===== config.mk =====
export PLATFORM = asap7
export DESIGN_NAME = secure_reg_access_ctrl
export DESIGN_NICKNAME = d
export VERILOG_FILES = /design/src/rtl/secure_reg_pkg.sv /design/src/rtl/secure_reg_access_ctrl_rr_arbiter.sv /design/src/rtl/secure_reg_access_ctrl.sv
export SDC_FILE = /design/constraint.sdc
export NUM_CORES = 1
export LEC_CHECK = 0
export BUFFER_PORTS_ARGS = -buffer_cell BUFx2_ASAP7_75t_R
export CORE_MARGIN = 1
export CORE_UTILIZATION = 47
export CORNER = TC
export CTS_CLUSTER_DIAMETER = 5
export DETAILED_ROUTE_END_ITERATION = 10
export PLACE_DENSITY = 0.84
export SKIP_LAST_GASP = 1
export SLEW_MARGIN = 20
export SYNTH_ARGS = -nofsm -noshare
export SYNTH_HDL_FRONTEND = slang
export SYNTH_SLANG_ARGS = --single-unit

===== constraint.sdc =====
# times in ps, capacitances in fF
create_clock -name clk -period 650 [get_ports clk]
set_clock_uncertainty 20 [all_clocks]
set_input_delay 65 -clock clk [delete_from_list [all_inputs] [get_ports clk]]
set_output_delay 65 -clock clk [all_outputs]
set_load 1 [all_outputs]

===== src/rtl/secure_reg_pkg.sv =====
// Shared types and constants for the secure register access controller.
// Latency: none (declarations only).
// Backpressure: not applicable.
package secure_reg_pkg;

  // Access sequencer states: one transaction in flight at a time
  typedef enum logic [1:0] {
    IDLE  = 2'd0,
    ISSUE = 2'd1,
    WAIT  = 2'd2,
    RESP  = 2'd3
  } state_t;

  // The only thread id allowed to touch the bank
  localparam int PRIV_TID = 0;

  // Highest register address; writing 1 here sets the sticky lock when built with the lock feature
  function automatic int lock_addr(input int addr_width);
    return (1 << addr_width) - 1;
  endfunction

endpackage


===== src/rtl/secure_reg_access_ctrl_rr_arbiter.sv =====
// Round-robin pick: first set request at or after i_rr_ptr, wrapping to 0.
// Latency: purely combinational.
// Backpressure: none; the caller decides when the grant is honoured.
module rr_arbiter #(
  parameter int NUM_REQ = 4,
  parameter int IDW     = 2
) (
  input  logic [NUM_REQ-1:0] i_req,
  input  logic [IDW-1:0]     i_rr_ptr,
  output logic [NUM_REQ-1:0] o_gnt,
  output logic [IDW-1:0]     o_idx,
  output logic               o_any
);

  logic [IDW-1:0] w_cand;

  // Walk the candidates starting at the pointer and keep the first one requesting
  always_comb begin
    o_gnt  = '0;
    o_idx  = '0;
    o_any  = 1'b0;
    w_cand = '0;
    for (int k = 0; k < NUM_REQ; k++) begin
      w_cand = IDW'((int'(i_rr_ptr) + k) % NUM_REQ);
      if (!o_any && i_req[w_cand]) begin
        o_any         = 1'b1;
        o_idx         = w_cand;
        o_gnt[w_cand] = 1'b1;
      end
    end
  end

endmodule


===== src/rtl/secure_reg_access_ctrl.sv =====
// Round-robin arbiter + access sequencer sharing one secure register bank; only thread 0 reaches the bank.
// Latency: allowed access gnt->resp_valid 3 cycles, denied access 1 cycle; one transaction in flight.
// Backpressure: requesters hold req until gnt; no grant is issued outside IDLE. Optional lock: SECURE_REG_LOCK_EN.
module secure_reg_access_ctrl
  import secure_reg_pkg::*;
#(
  parameter  int NUM_REQ    = 4,
  parameter  int DATA_WIDTH = 32,
  parameter  int ADDR_WIDTH = 3,
  parameter  int TID_WIDTH  = 2,
  localparam int IDW        = $clog2(NUM_REQ)
) (
  input  logic                          clk,
  input  logic                          rst,
  input  logic [NUM_REQ-1:0]            req,
  input  logic [NUM_REQ-1:0]            req_we,
  input  logic [NUM_REQ*TID_WIDTH-1:0]  req_tid,
  input  logic [NUM_REQ*ADDR_WIDTH-1:0] req_addr,
  input  logic [NUM_REQ*DATA_WIDTH-1:0] req_wdata,
  output logic [NUM_REQ-1:0]            gnt,
  output logic                          resp_valid,
  output logic [IDW-1:0]                resp_id,
  output logic                          resp_err,
  output logic [DATA_WIDTH-1:0]         resp_rdata,
  output logic                          reg_access_en,
  output logic                          reg_wr_en,
  output logic [ADDR_WIDTH-1:0]         reg_addr,
  output logic [DATA_WIDTH-1:0]         reg_wdata,
  output logic [TID_WIDTH-1:0]          reg_tid,
  input  logic [DATA_WIDTH-1:0]         reg_rdata
`ifdef SECURE_REG_LOCK_EN
  ,
  output logic                          locked
`endif
);

  state_t                r_state, w_next;
  logic [IDW-1:0]        r_rr_ptr, r_id;
  logic                  r_we, r_err;
  logic [TID_WIDTH-1:0]  r_tid;
  logic [ADDR_WIDTH-1:0] r_addr;
  logic [DATA_WIDTH-1:0] r_wdata, r_rdata;

  logic [NUM_REQ-1:0]    w_gnt;
  logic [IDW-1:0]        w_idx;
  logic                  w_any, w_start, w_deny;

  logic [TID_WIDTH-1:0]  w_tid_a   [NUM_REQ];
  logic [ADDR_WIDTH-1:0] w_addr_a  [NUM_REQ];
  logic [DATA_WIDTH-1:0] w_wdata_a [NUM_REQ];

  for (genvar gi = 0; gi < NUM_REQ; gi++) begin : g_unpack
    assign w_tid_a[gi]   = req_tid[gi*TID_WIDTH +: TID_WIDTH];
    assign w_addr_a[gi]  = req_addr[gi*ADDR_WIDTH +: ADDR_WIDTH];
    assign w_wdata_a[gi] = req_wdata[gi*DATA_WIDTH +: DATA_WIDTH];
  end

  rr_arbiter #(.NUM_REQ(NUM_REQ), .IDW(IDW)) u_arb (
    .i_req    (req),
    .i_rr_ptr (r_rr_ptr),
    .o_gnt    (w_gnt),
    .o_idx    (w_idx),
    .o_any    (w_any)
  );

  // A grant is taken only when idle and something is requesting
  assign w_start = (r_state == IDLE) && w_any;

`ifdef SECURE_REG_LOCK_EN
  localparam logic [ADDR_WIDTH-1:0] LOCK_A = ADDR_WIDTH'(lock_addr(ADDR_WIDTH));
  logic r_locked;

  // Sticky lock: set when an allowed write of bit0=1 reaches the lock address; only reset clears it
  always_ff @(posedge clk) begin
    if (rst) begin
      r_locked <= 1'b0;
    end else if (r_state == ISSUE && r_we && r_addr == LOCK_A && r_wdata[0]) begin
      r_locked <= 1'b1;
    end
  end

  assign locked = r_locked;
  assign w_deny = (w_tid_a[w_idx] != TID_WIDTH'(PRIV_TID)) || (r_locked && req_we[w_idx]);
`else
  assign w_deny = (w_tid_a[w_idx] != TID_WIDTH'(PRIV_TID));
`endif

  // State register
  always_ff @(posedge clk) begin
    if (rst) begin
      r_state <= IDLE;
    end else begin
      r_state <= w_next;
    end
  end

  // Capture the granted request, advance the pointer, and latch bank read data in WAIT
  always_ff @(posedge clk) begin
    if (rst) begin
      r_rr_ptr <= '0;
      r_id     <= '0;
      r_we     <= 1'b0;
      r_err    <= 1'b0;
      r_tid    <= '0;
      r_addr   <= '0;
      r_wdata  <= '0;
      r_rdata  <= '0;
    end else begin
      if (w_start) begin
        r_id     <= w_idx;
        r_we     <= req_we[w_idx];
        r_tid    <= w_tid_a[w_idx];
        r_addr   <= w_addr_a[w_idx];
        r_wdata  <= w_wdata_a[w_idx];
        r_err    <= w_deny;
        r_rdata  <= '0;
        r_rr_ptr <= (w_idx == IDW'(NUM_REQ - 1)) ? '0 : w_idx + 1'b1;
      end
      if (r_state == WAIT) begin
        r_rdata <= r_we ? '0 : reg_rdata;
      end
    end
  end

  // Next state and state-decoded outputs; every output idles at 0
  always_comb begin
    w_next        = r_state;
    gnt           = '0;
    resp_valid    = 1'b0;
    resp_id       = '0;
    resp_err      = 1'b0;
    resp_rdata    = '0;
    reg_access_en = 1'b0;
    reg_wr_en     = 1'b0;
    reg_addr      = '0;
    reg_wdata     = '0;
    reg_tid       = '0;
    case (r_state)
      IDLE: begin
        if (!rst) gnt = w_gnt;
        if (w_any) w_next = w_deny ? RESP : ISSUE;
      end
      ISSUE: begin
        reg_access_en = 1'b1;
        reg_wr_en     = r_we;
        reg_addr      = r_addr;
        reg_wdata     = r_wdata;
        reg_tid       = r_tid;
        w_next        = WAIT;
      end
      WAIT: begin
        w_next = RESP;
      end
      RESP: begin
        resp_valid = 1'b1;
        resp_id    = r_id;
        resp_err   = r_err;
        resp_rdata = r_rdata;
        w_next     = IDLE;
      end
      default: w_next = IDLE;
    endcase
  end

endmodule


# --- Word level (Yosys, flattened, before mapping) ---
# Index checks and enable logic that the tools add are counted.
# Widths: inputs -> output; s select.
classes:
  addsub: 4
  magnitude_cmp: 10
  n_eq_ne: 5
  muxes: 57
  bitwise_logic: 4
  n_reduce_logical: 14
op_table:
  columns: ["operator", "n"]
  rows:
  - ["$mux 32", 7]
  - ["$bmux 32 s2", 1]
  - ["$mux 4", 6]
  - ["$mux 2", 11]
  - ["$mux 1", 17]
  - ["$lt 2x3->1 const B", 5]
  - ["$or 4x4->4", 3]
  - ["$bmux 1 s2", 5]
  - ["$mux 3", 3]
  - ["$demux 1 s2", 4]
  - ["$ge 2x1->1 const B", 4]
  - ["$logic_and 1x1->1", 8]
  - ["$pmux 2 s4", 1]
  - ["$bmux 3 s2", 1]
  - ["$eq 2x2->1 const B", 3]
  - ["$add 2x1->2 const B", 2]
  - ["$add 2x2->2 const B", 2]
  - ["$bmux 2 s2", 1]
  - ["$reduce_bool 2->1", 2]
  - ["$ge 3x3->1 const B", 1]
  - ["$logic_not 1->1", 3]
  - ["$not 2->3", 1]
  - ["$eq 2x1->1 const B", 1]
  - ["$logic_not 2->1", 1]
  - ["$ne 2x2->1 const B", 1]
totals:
  ff_bits: 77
  input_bits: 190
  output_inout_bits: 79
  elab_cells: 103

# --- Depth between registers and ports, before layout ---
# Gate-level depths: netlist of the first run.
logic_depth:
  ltp_word: 20
  mapped_depth: 9
  ltp_nobuf: 6

# --- Cells and area by module ---
# From an unflattened synthesis of the first run, not the netlist that was laid out.
unflattened:
  hier_cells: 676
  area_unflattened_um2: 78.819
modules_own_cells:
  columns: ["mod", "n_inst", "cells_per_inst", "area_per_inst_um2", "seq_area_each_um2"]
  rows:
  - ["secure_reg_access_ctrl", 1, 643, 75.116, 22.453]
  - ["rr_arbiter", 1, 33, 3.703, 0.000]

# --- Least setup slack after synthesis of the first run ---
# OpenSTA, ideal clock, no wires.
synth_path:
  path_type: "register to output"
  start: "register r_rr_ptr[1]"
  end: "output port gnt[1]"
  arrival_time_ps: 248.0
  required_ps: 565.0
  path_slack_ps: 317.0
  stages_incl_launch_ff: 8
  path_buffers: 3
  path_cell_list: "DFFHQNx1 BUFx4f AND2x2 AO21x1 AOI221x1 BUFx6f BUFx3 AND3x1"
synth_via:
  elab_chain_len: 14
  elab_cells_between_ends: 49
  cone_classes: "add/sub (3); order compare (8); mux (25); bitwise (3); reduce/logical (10)"
synth_lines:
  columns: ["element", "line_no", "source"]
  rows:
  - ["start: declaration", "secure_reg_access_ctrl.sv:38", "logic [IDW-1:0] r_rr_ptr, r_id;"]
  - ["start signal: assignment", "secure_reg_access_ctrl.sv:117", "r_rr_ptr <= (w_idx == IDW'(NUM_REQ - 1)) ? '0 : w_idx + 1'b1;"]
  - ["parallel branches: the longest is 11 deep, another holds $lt 2x3->1", null, null]
  - ["$mux 4 *", "secure_reg_access_ctrl_rr_arbiter.sv:25", "if (!o_any && i_req[w_cand]) begin"]
  - ["$mux 4 *", "secure_reg_access_ctrl.sv:140", "if (!rst) gnt = w_gnt;"]
  - ["$mux 4 *", "secure_reg_access_ctrl.sv:138", "case (r_state)"]
  - ["end: declaration", "secure_reg_access_ctrl.sv:20", "output logic [NUM_REQ-1:0] gnt,"]
# Every way passes the cells marked *. The select of a mux whose other input is x is not followed.

# --- Worst setup path in the final report of the first run ---
layout_path:
  start: "register r_rr_ptr[1]"
  end: "output port gnt[3]"
# Same word-level chain as after synthesis.

==> flow_summary.ini, run 1 <==
[yosys]
ys_top_cells_by_count = NAND2x1 (78), DFFHQNx1 (77), NOR2x1 (76)
netlist_area_um2 = 81.9
synth.area.top_cells = DFFHQNx1 (27%), AO31x2 (10%), NAND2x1 (8.3%)
synth.most_common_cell = NAND2x1
seq_area_frac_synth = 0.274
yosysUniqueCellTypes = 27
netlist.area_leader.share = 0.274
synth_area_leader_cell = DFFHQNx1
async_reset_ff_frac = 0
ys_seq_elements = 77
yosys_warnings = 1
syn_nets = 819
synth_area_per_cell_um2 = 0.130
synthCells = 629
synth_ff_type = DFFHQNx1

[cts]
cts-root-buf = BUFx4
cts_tree = built
clk_path_buf_depth = 2
cts_sinks = 77
postCtsSetupRepairBufs = 0
post_cts_resized = 0
clk_latency_ps = 63
cts_buffers = 9
cts_max_level = 3
holdBufCountCts = 0
cts.reportedPaths.clkPinSlew_ps = 24

[grt]
grt_pass1_wl_mm = 3.18
grt_max_degree = 43
grt_pass1_vias = 6443
gr-total-overflow = 0
grtUsageTotal = 0.108

[sta]
setup_viol_count_final = 0
period_share = 0.768
fin_tns_setup_ps = 0
timing_worst_slew_pin_value_ps = 231
final_max_slew_viol_count = 0
setup_slack_ps = 151
hold_violations = 0
min_period_ps = 499
timing.fmax_mhz = 2000
relSlewSlack = 0.277
rsz0062_at_grt = false

[worst_hold_path]
hp-class = in2reg

[die]
num_rows = 48
initial_core_util = 0.481
die_w_um = 15.2
die_h_um = 15.2
core_area_um2 = 170
die_area_um2 = 231
pin_count = 269

[pwr]
peakVddDrop_mv = 1.48
power.density_nw_per_um2 = 5190
p_leak_nw = 80.8

[setup_path]
arrival_ps = 414
critPathKind = reg2out
end_kind = primary output
cp.required_ps = 565
worstPathMaxFanout = 42
start_kind = flop

[finish]
fin_nets = 1048
diodes = 0
drive_gt1_frac = 0.491
nFillCells = 919
fin_area_um2 = 102
area_growth_pct = 25.2

[detailed_routing]
vias_per_cell = 6.88
wl_mm = 2.07
wl_m3_um = 844
routedWlPerCell_um = 2.16
drt-m2-wl_um = 688
via_count = 6587
drc_errors = 0
wl_m4_um = 348
ant_nets = 0
drt_pass1_iterations = 4
drt_iter0_drc = 161

[place]
pre_cts_slack_ps = 202
gpl.final_weighted_congestion = 0.608
port_buffers = 268
placed_cell_area_um2 = 100
hpwlAfterDp_mm = 1.58

[job]
maxCapViolations = 0

[status]
status = complete, no violations
-- path summary, 6_finish.rpt --
| check | from | endpoint | slack [ps] | cells after the start |
|---|---|---|---|---|
| max | r_rr_ptr[1] | gnt[3] | 151 | 4 |
| min | reg_rdata[6] | r_rdata[6] | 18 | 3 |
| max reg2reg | r_rr_ptr[1] | r_wdata[1] | 214 | 6 |
| min reg2reg | r_wdata[26] | r_wdata[26] | 48 | 2 |
-- registers in the layout, summed over array words and instances, names as in the netlist --
signal,flops
r_state,2
r_rr_ptr,2
r_err,1
r_tid,2
r_id,2
r_wdata,32
r_rdata,32
r_addr,3
r_we,1
-- critical path: stages (launching register included) --
cell and delay (ps):
DFFHQNx1 80, OA211x2 94, OA21x2 102, AND3x1 41, BUFx2 21
-- placed cells by master, fill, tap and decap left out, drive strengths merged --
cell type / n
AO221: 1
OR4: 1
AO31: 36
AND2: 33
NOR2: 76
AND3: 8
AOI211: 36
AO32: 1
AOI21: 36
AOI221: 1
XNOR2: 1
OAI21: 3
INV: 45
OR2: 2
OA211: 47
OAI22: 1
OA21: 2
AO21: 42
DFFHQN: 77
NAND2: 78
AO22: 34
NAND3: 1
BUF: 296
AO211: 4
-- cell type report --
| type | count | area, um^2 | share of cell area |
|---|---|---|---|
| multi-input cells | 444 | 52.3 | 0.510 |
| flip-flops and latches | 77 | 22.5 | 0.219 |
| repair buffers | 283 | 21.2 | 0.207 |
| well taps | 96 | 2.80 | 0.0273 |
| inverters | 43 | 1.88 | 0.0184 |
| clock buffers | 13 | 1.75 | 0.0171 |
| clock inverters | 2 | 0.146 | 0.00142 |
-- routing by layer --
layer | GRT usage | up-vias | share of wire
M2 | 0.229 | 3266 | 0.33
M4 | 0.0618 | 160 | 0.17
M3 | 0.184 | 503 | 0.41
M7 | 0 | - | 0
M5 | 0.0624 | 0 | 0.091
M6 | 0 | 0 | 0
M1 | - | 2658 | -
-- stage by stage --
step / utilization / hold WS [ps] / power [mW] / cells
CTS: 0.600 / 14.9 / 0.532 / 955
floorplan: - / 46.4 / 0.398 / 629
global placement: 0.589 / 48.0 / 0.432 / 940
global route: 0.603 / 11.7 / 0.552 / 958
detailed placement: 0.589 / 47.9 / 0.434 / 940
finish: 0.603 / 17.6 / 0.532 / 958
-- logic make-up (layout without fill, tap and decap cells) --
logic type / count (synthesis) / in the layout / synth area share
buffers and inverters: 108 / 341 / 0.0871
XOR/XNOR: 1 / 1 / 0.00196
AND/OR/NAND/NOR: 199 / 199 / 0.214
flip-flops: 77 / 77 / 0.274
AO/OA/AOI/OAI: 244 / 244 / 0.423
-- power by group --
part | switching (mW) | internal, mW | leakage (nW)
sequential | 0.0169 | 0.176 | 17.3
clock | 0.0496 | 0.0521 | 2.46
combinational | 0.131 | 0.106 | 61.0
Note: power is estimated with default switching activity, not from simulation.
==> run 2: changes to the inputs <==
--- a/config.mk
+++ b/config.mk
@@ -7,11 +7,11 @@
 export LEC_CHECK = 0
 export BUFFER_PORTS_ARGS = -buffer_cell BUFx2_ASAP7_75t_R
 export CORE_MARGIN = 1
-export CORE_UTILIZATION = 47
+export CORE_UTILIZATION = 46
 export CORNER = TC
 export CTS_CLUSTER_DIAMETER = 5
 export DETAILED_ROUTE_END_ITERATION = 10
-export PLACE_DENSITY = 0.84
+export PLACE_DENSITY = 0.86
 export SKIP_LAST_GASP = 1
 export SLEW_MARGIN = 20
 export SYNTH_ARGS = -nofsm -noshare
==> constraint.sdc (replaced) <==
# times in ps, capacitances in fF
create_clock -name clk -period 450 [get_ports clk]
set_clock_uncertainty 20 [all_clocks]
set_input_delay 45 -clock clk [delete_from_list [all_inputs] [get_ports clk]]
set_output_delay 45 -clock clk [all_outputs]
set_load 1 [all_outputs]
==> run 2 against run 1 <==
Non-clock buffer count rose by 62. Global-route usage barely moved. Clock-buffer cell count fell by 2. Cell area rose by 4.1%. Sequential power rose by 44%. Register-to-register slack got worse by 170 ps. Critical endpoint is now gnt[1]. Largest cell class unchanged.
==> flow_summary.ini, run 2 (synthesis gave the netlist of run 1 again) <==
[place]
hpwlAfterDp_mm = 1.60
gpl.final_weighted_congestion = 0.598
placed_cell_area_um2 = 101
port_buffers = 268
pre_cts_slack_ps = 79.0

[setup_path]
worstPathMaxFanout = 18
critPathKind = reg2out
start_kind = flop
r2r_slack_ps = 45
reg2reg_from = r_rr_ptr[0]
worstRegToRegCells = 7
r2r-end = r_wdata[2]
arrival_ps = 368
end_kind = primary output
cp.required_ps = 385

[cts]
cts.reportedPaths.clkPinSlew_ps = 27
clk_latency_ps = 65
cts_sinks = 77
cts_buffers = 9
cts_max_level = 3
cts-root-buf = BUFx4
postCtsSetupRepairBufs = 0
holdBufCountCts = 37
cts_tree = built
clk_path_buf_depth = 2
post_cts_resized = 0

[sta]
hold_violations = 0
period_share = 0.962
relSlewSlack = 0.381
setup_viol_count_final = 0
final_max_slew_viol_count = 0
fin_tns_setup_ps = 0
timing.fmax_mhz = 2310
rsz0062_at_grt = false
timing_worst_slew_pin_value_ps = 198
setup_slack_ps = 17.0
min_period_ps = 433

[worst_hold_path]
min_from = req_wdata[58]
min_to = r_wdata[26]
hp-class = in2reg
whs_path_depth = 4

[detailed_routing]
ant_nets = 0
wl_mm = 2.16
vias_per_cell = 6.86
drc_errors = 0
drt_pass1_iterations = 4
drt_iter0_drc = 133
routedWlPerCell_um = 2.12
via_count = 7009

[finish]
drive_gt1_frac = 0.524
layout_common_cells = BUFx2 (329), NAND2x1 (78), DFFHQNx1 (77), NOR2x1 (76), OA211x2 (47)
diodes = 0
fin_nets = 1110
nFillCells = 846
layout_commonest_cell = BUFx2
area_growth_pct = 30.3
fin_area_um2 = 107
top_regs = r_rdata: 32 flops, r_wdata: 32 flops, r_addr: 3 flops
final_core_util = 0.607

[grt]
grt.busiest_layer = M2
m3_usage = 0.208
grt_max_degree = 58
grt.m2_usage = 0.211
grtUsageTotal = 0.108
use_m4 = 0.0642
grt_pass1_vias = 6646
gr-total-overflow = 0
grt_pass1_wl_mm = 3.20

[die]
num_rows = 49
die_w_um = 15.3
die_h_um = 15.3
initial_core_util = 0.466
pin_count = 269
core_area_um2 = 176
die_area_um2 = 235

[pwr]
peakVddDrop_mv = 2.22
power.density_nw_per_um2 = 7150
p_leak_nw = 84.5

[status]
status = complete, no violations

[job]
maxCapViolations = 0
-- run 2: changes by cell type in the layout (fill, tap and decap cells not counted), sizes merged --
cell / before / now
INV: 45 / 46
BUF: 296 / 356
-- run 2: area by class of cell --
| cell class | instances | area, um^2 | area share |
|---|---|---|---|
| clock buffers | 11 | 1.24 | 0.0116 |
| well taps | 98 | 2.86 | 0.0268 |
| clock inverters | 3 | 0.248 | 0.00232 |
| inverters | 43 | 1.88 | 0.0176 |
| flip-flops and latches | 77 | 22.5 | 0.210 |
| repair buffers | 345 | 25.7 | 0.241 |
| multi-input cells | 444 | 52.3 | 0.490 |
-- run 2: layer usage --
metal	vias up	routed length (um)
M1	2781	-
M2	3541	686
M3	530	985
M4	153	330
M5	4	158
M6	0	0
M7	-	0
-- run 2: per-stage QoR --
step	hold slack (ps)	std cells	total power, mW
2_1_floorplan	46.4	629	0.576
3_3_place_gp	48.0	946	0.625
3_5_place_dp	48.3	946	0.629
4_1_cts	0.00690	997	0.754
5_1_grt	-0.257	1021	0.789
6_report	1.75	1021	0.763
-- run 2: how the worst max path moves through the flow --
stage                start    endpoint  slack (ps)  cells past startpoint
2_1_floorplan  r_rr_ptr[1]      gnt[1]         137                      7
3_3_place_gp   r_rr_ptr[0]       r_err          86                      6
3_5_place_dp   r_rr_ptr[0]  r_state[1]          79                      6
4_1_cts        r_rr_ptr[1]      gnt[1]          19                      6
5_1_grt        r_rr_ptr[1]      gnt[1]           2                      6
6_report       r_rr_ptr[1]      gnt[1]          17                      6
-- run 2: report_power, final --
group          internal [mW]  switching [mW]  leakage [nW]
Combinational          0.164           0.195          65.4
Clock                 0.0526          0.0729          1.80
Sequential             0.254          0.0245          17.3
-- run 2: worst max-delay path, cell delays in order, from the launching register on --
cell and delay, ps:
DFFHQNx1 80, INVx1 28, AO21x1 31, AOI221x1 44, BUFx3 56, AND3x1 37, BUFx2 20
==> run 3: changes to the inputs <==
--- a/config.mk
+++ b/config.mk
@@ -9,6 +9,7 @@
 export CORE_MARGIN = 1
 export CORE_UTILIZATION = 46
 export CORNER = TC
+export CTS_BUF_LIST = BUFx2_ASAP7_75t_R
 export CTS_CLUSTER_DIAMETER = 5
 export DETAILED_ROUTE_END_ITERATION = 10
 export PLACE_DENSITY = 0.86
==> run 3 against run 2 <==
Sequential share of layout area is 0.70 points lower. Setup slack gained 1.4 ps. First-iteration DRC count is 7.5% higher. Via count grew 4.1%. Wire length is 4.7% higher. Largest power group unchanged. Cell area up 3.5%. Critical path type unchanged. Hold slack better by 5.5 ps. Critical path depth unchanged.
==> flow_summary.ini, run 3 (synthesis gave the netlist of run 1 again) <==
[place]
hpwlAfterDp_mm = 1.60
place_inst = 946
gpl.final_weighted_congestion = 0.598
placed_cell_area_um2 = 101
port_buffers = 268

[pwr]
power.density_nw_per_um2 = 6930
total_power_uw = 766
peakVddDrop_mv = 2.33
p_leak_nw = 87.7

[finish]
area_growth_pct = 34.9
nFillCells = 823
layout_commonest_cell = BUFx2
drive_gt1_frac = 0.554
layout_common_cells = BUFx2 (394), NAND2x1 (77), NOR2x1 (76), DFFHQNx1 (76), OA211x2 (47)
top_regs = r_rdata: 32 flops, r_wdata: 32 flops, r_addr: 3 flops
fin_area_um2 = 110
fin_nets = 1166
stdcell_count = 1077
diodes = 0

[die]
die_h_um = 15.3
pin_count = 269
die_area_um2 = 235
initial_core_util = 0.466
die_w_um = 15.3
core_area_um2 = 176
num_rows = 49

[setup_path]
critPathKind = reg2out
arrival_ps = 367
worstPathMaxFanout = 18
r2r-end = r_wdata[3]
start_kind = flop
critPathLaunch = r_rr_ptr[1]
cp.required_ps = 385
reg2reg_from = r_rr_ptr[0]
end_kind = primary output
worstRegToRegCells = 7
endpoint = gnt[3]
r2r_slack_ps = 39

[sta]
fin_tns_setup_ps = 0
timing.fmax_mhz = 2320
timing_worst_slew_pin_value_ps = 199
setup_viol_count_final = 0
rsz0062_at_grt = false
final_max_slew_viol_count = 0
hold_violations = 0
relSlewSlack = 0.378
min_period_ps = 432
whs_ps = 7.22
period_share = 0.959

[worst_hold_path]
hp-class = in2reg

[grt]
grt_pass1_vias = 7100
gr-total-overflow = 0
grtUsageTotal = 0.115
grt_max_degree = 58
grt_pass1_wl_mm = 3.40

[cts]
cts.reportedPaths.clkPinSlew_ps = 41
cts_max_level = 3
clk_path_buf_depth = 2
cts_tree = built
cts-root-buf = BUFx2
cts_sinks = 77
cts_buffers = 9
clk_latency_ps = 68

[detailed_routing]
routedWlPerCell_um = 2.10
drt_pass1_iterations = 4
via_count = 7294
wl_mm = 2.26
drc_errors = 0
vias_per_cell = 6.77
drt_iter0_drc = 143
ant_nets = 0

[status]
status = complete, no violations

[job]
maxCapViolations = 0
==> run 3: cell types whose count changed in the layout (fill, tap and decap cells not counted), sizes merged <==
cell,change
BUF,+54
INV,+2
==> run 3: metrics by stage <==
step           utilization  worst slack, ps
2_1_floorplan            -              137
3_3_place_gp         0.573             86.4
3_5_place_dp         0.573             79.0
4_1_cts              0.622             9.82
5_1_grt              0.628             3.01
6_report             0.628             18.4
==> run 3: timing repair <==
item	in CTS	in global routing
endpoints found under the hold margin	68	13
hold buffers	104	13
setup endpoints to repair	0	2
setup buffers	0	0
resized for setup	0	3
==> run 3: how the worst min path moves through the flow <==
stage	startpoint	end	slack, ps	depth (start not counted)
3_5_place_dp	r_wdata[10]	r_wdata[10]	48	2
6_report	reg_rdata[21]	r_rdata[21]	7	4
4_1_cts	reg_rdata[10]	r_rdata[10]	2	4
3_3_place_gp	r_wdata[31]	r_wdata[31]	48	2
5_1_grt	reg_rdata[21]	r_rdata[21]	0.05	4
2_1_floorplan	r_wdata[21]	r_wdata[21]	46	2
==> run 3: cell type report <==
| type | instances | area [um^2] | area share |
|---|---|---|---|
| Multi-Input combinational cell | 444 | 52.3 | 0.474 |
| Sequential cell | 77 | 22.5 | 0.204 |
| Tap cell | 98 | 2.86 | 0.0259 |
| Inverter | 43 | 1.88 | 0.0170 |
| Clock buffer | 9 | 0.656 | 0.00594 |
| Clock inverter | 5 | 0.365 | 0.00330 |
| Timing Repair Buffer | 401 | 29.8 | 0.270 |
==> run 3: power breakdown <==
group | switching [mW] | internal [mW]
clock | 0.0733 | 0.0246
combinational | 0.204 | 0.185
sequential | 0.0248 | 0.253
total | 0.302 | 0.463
==> run 3: worst max-delay path, cell delays in order, from the launching register on <==
cell and delay (ps):
DFFHQNx2 85, AND2x2 32, AO21x1 25, AOI221x1 46, BUFx4f 51, AND3x1 34
BUFx2 20
==> run 3: per-layer routing <==
layer | global-route usage | up-vias | routed length [um]
M6 | 0 | 0 | 0
M7 | 0 | - | 0
M4 | 0.0659 | 157 | 360
M2 | 0.221 | 3685 | 690
M1 | - | 2893 | -
M3 | 0.227 | 559 | 1040
M5 | 0.0492 | 0 | 165
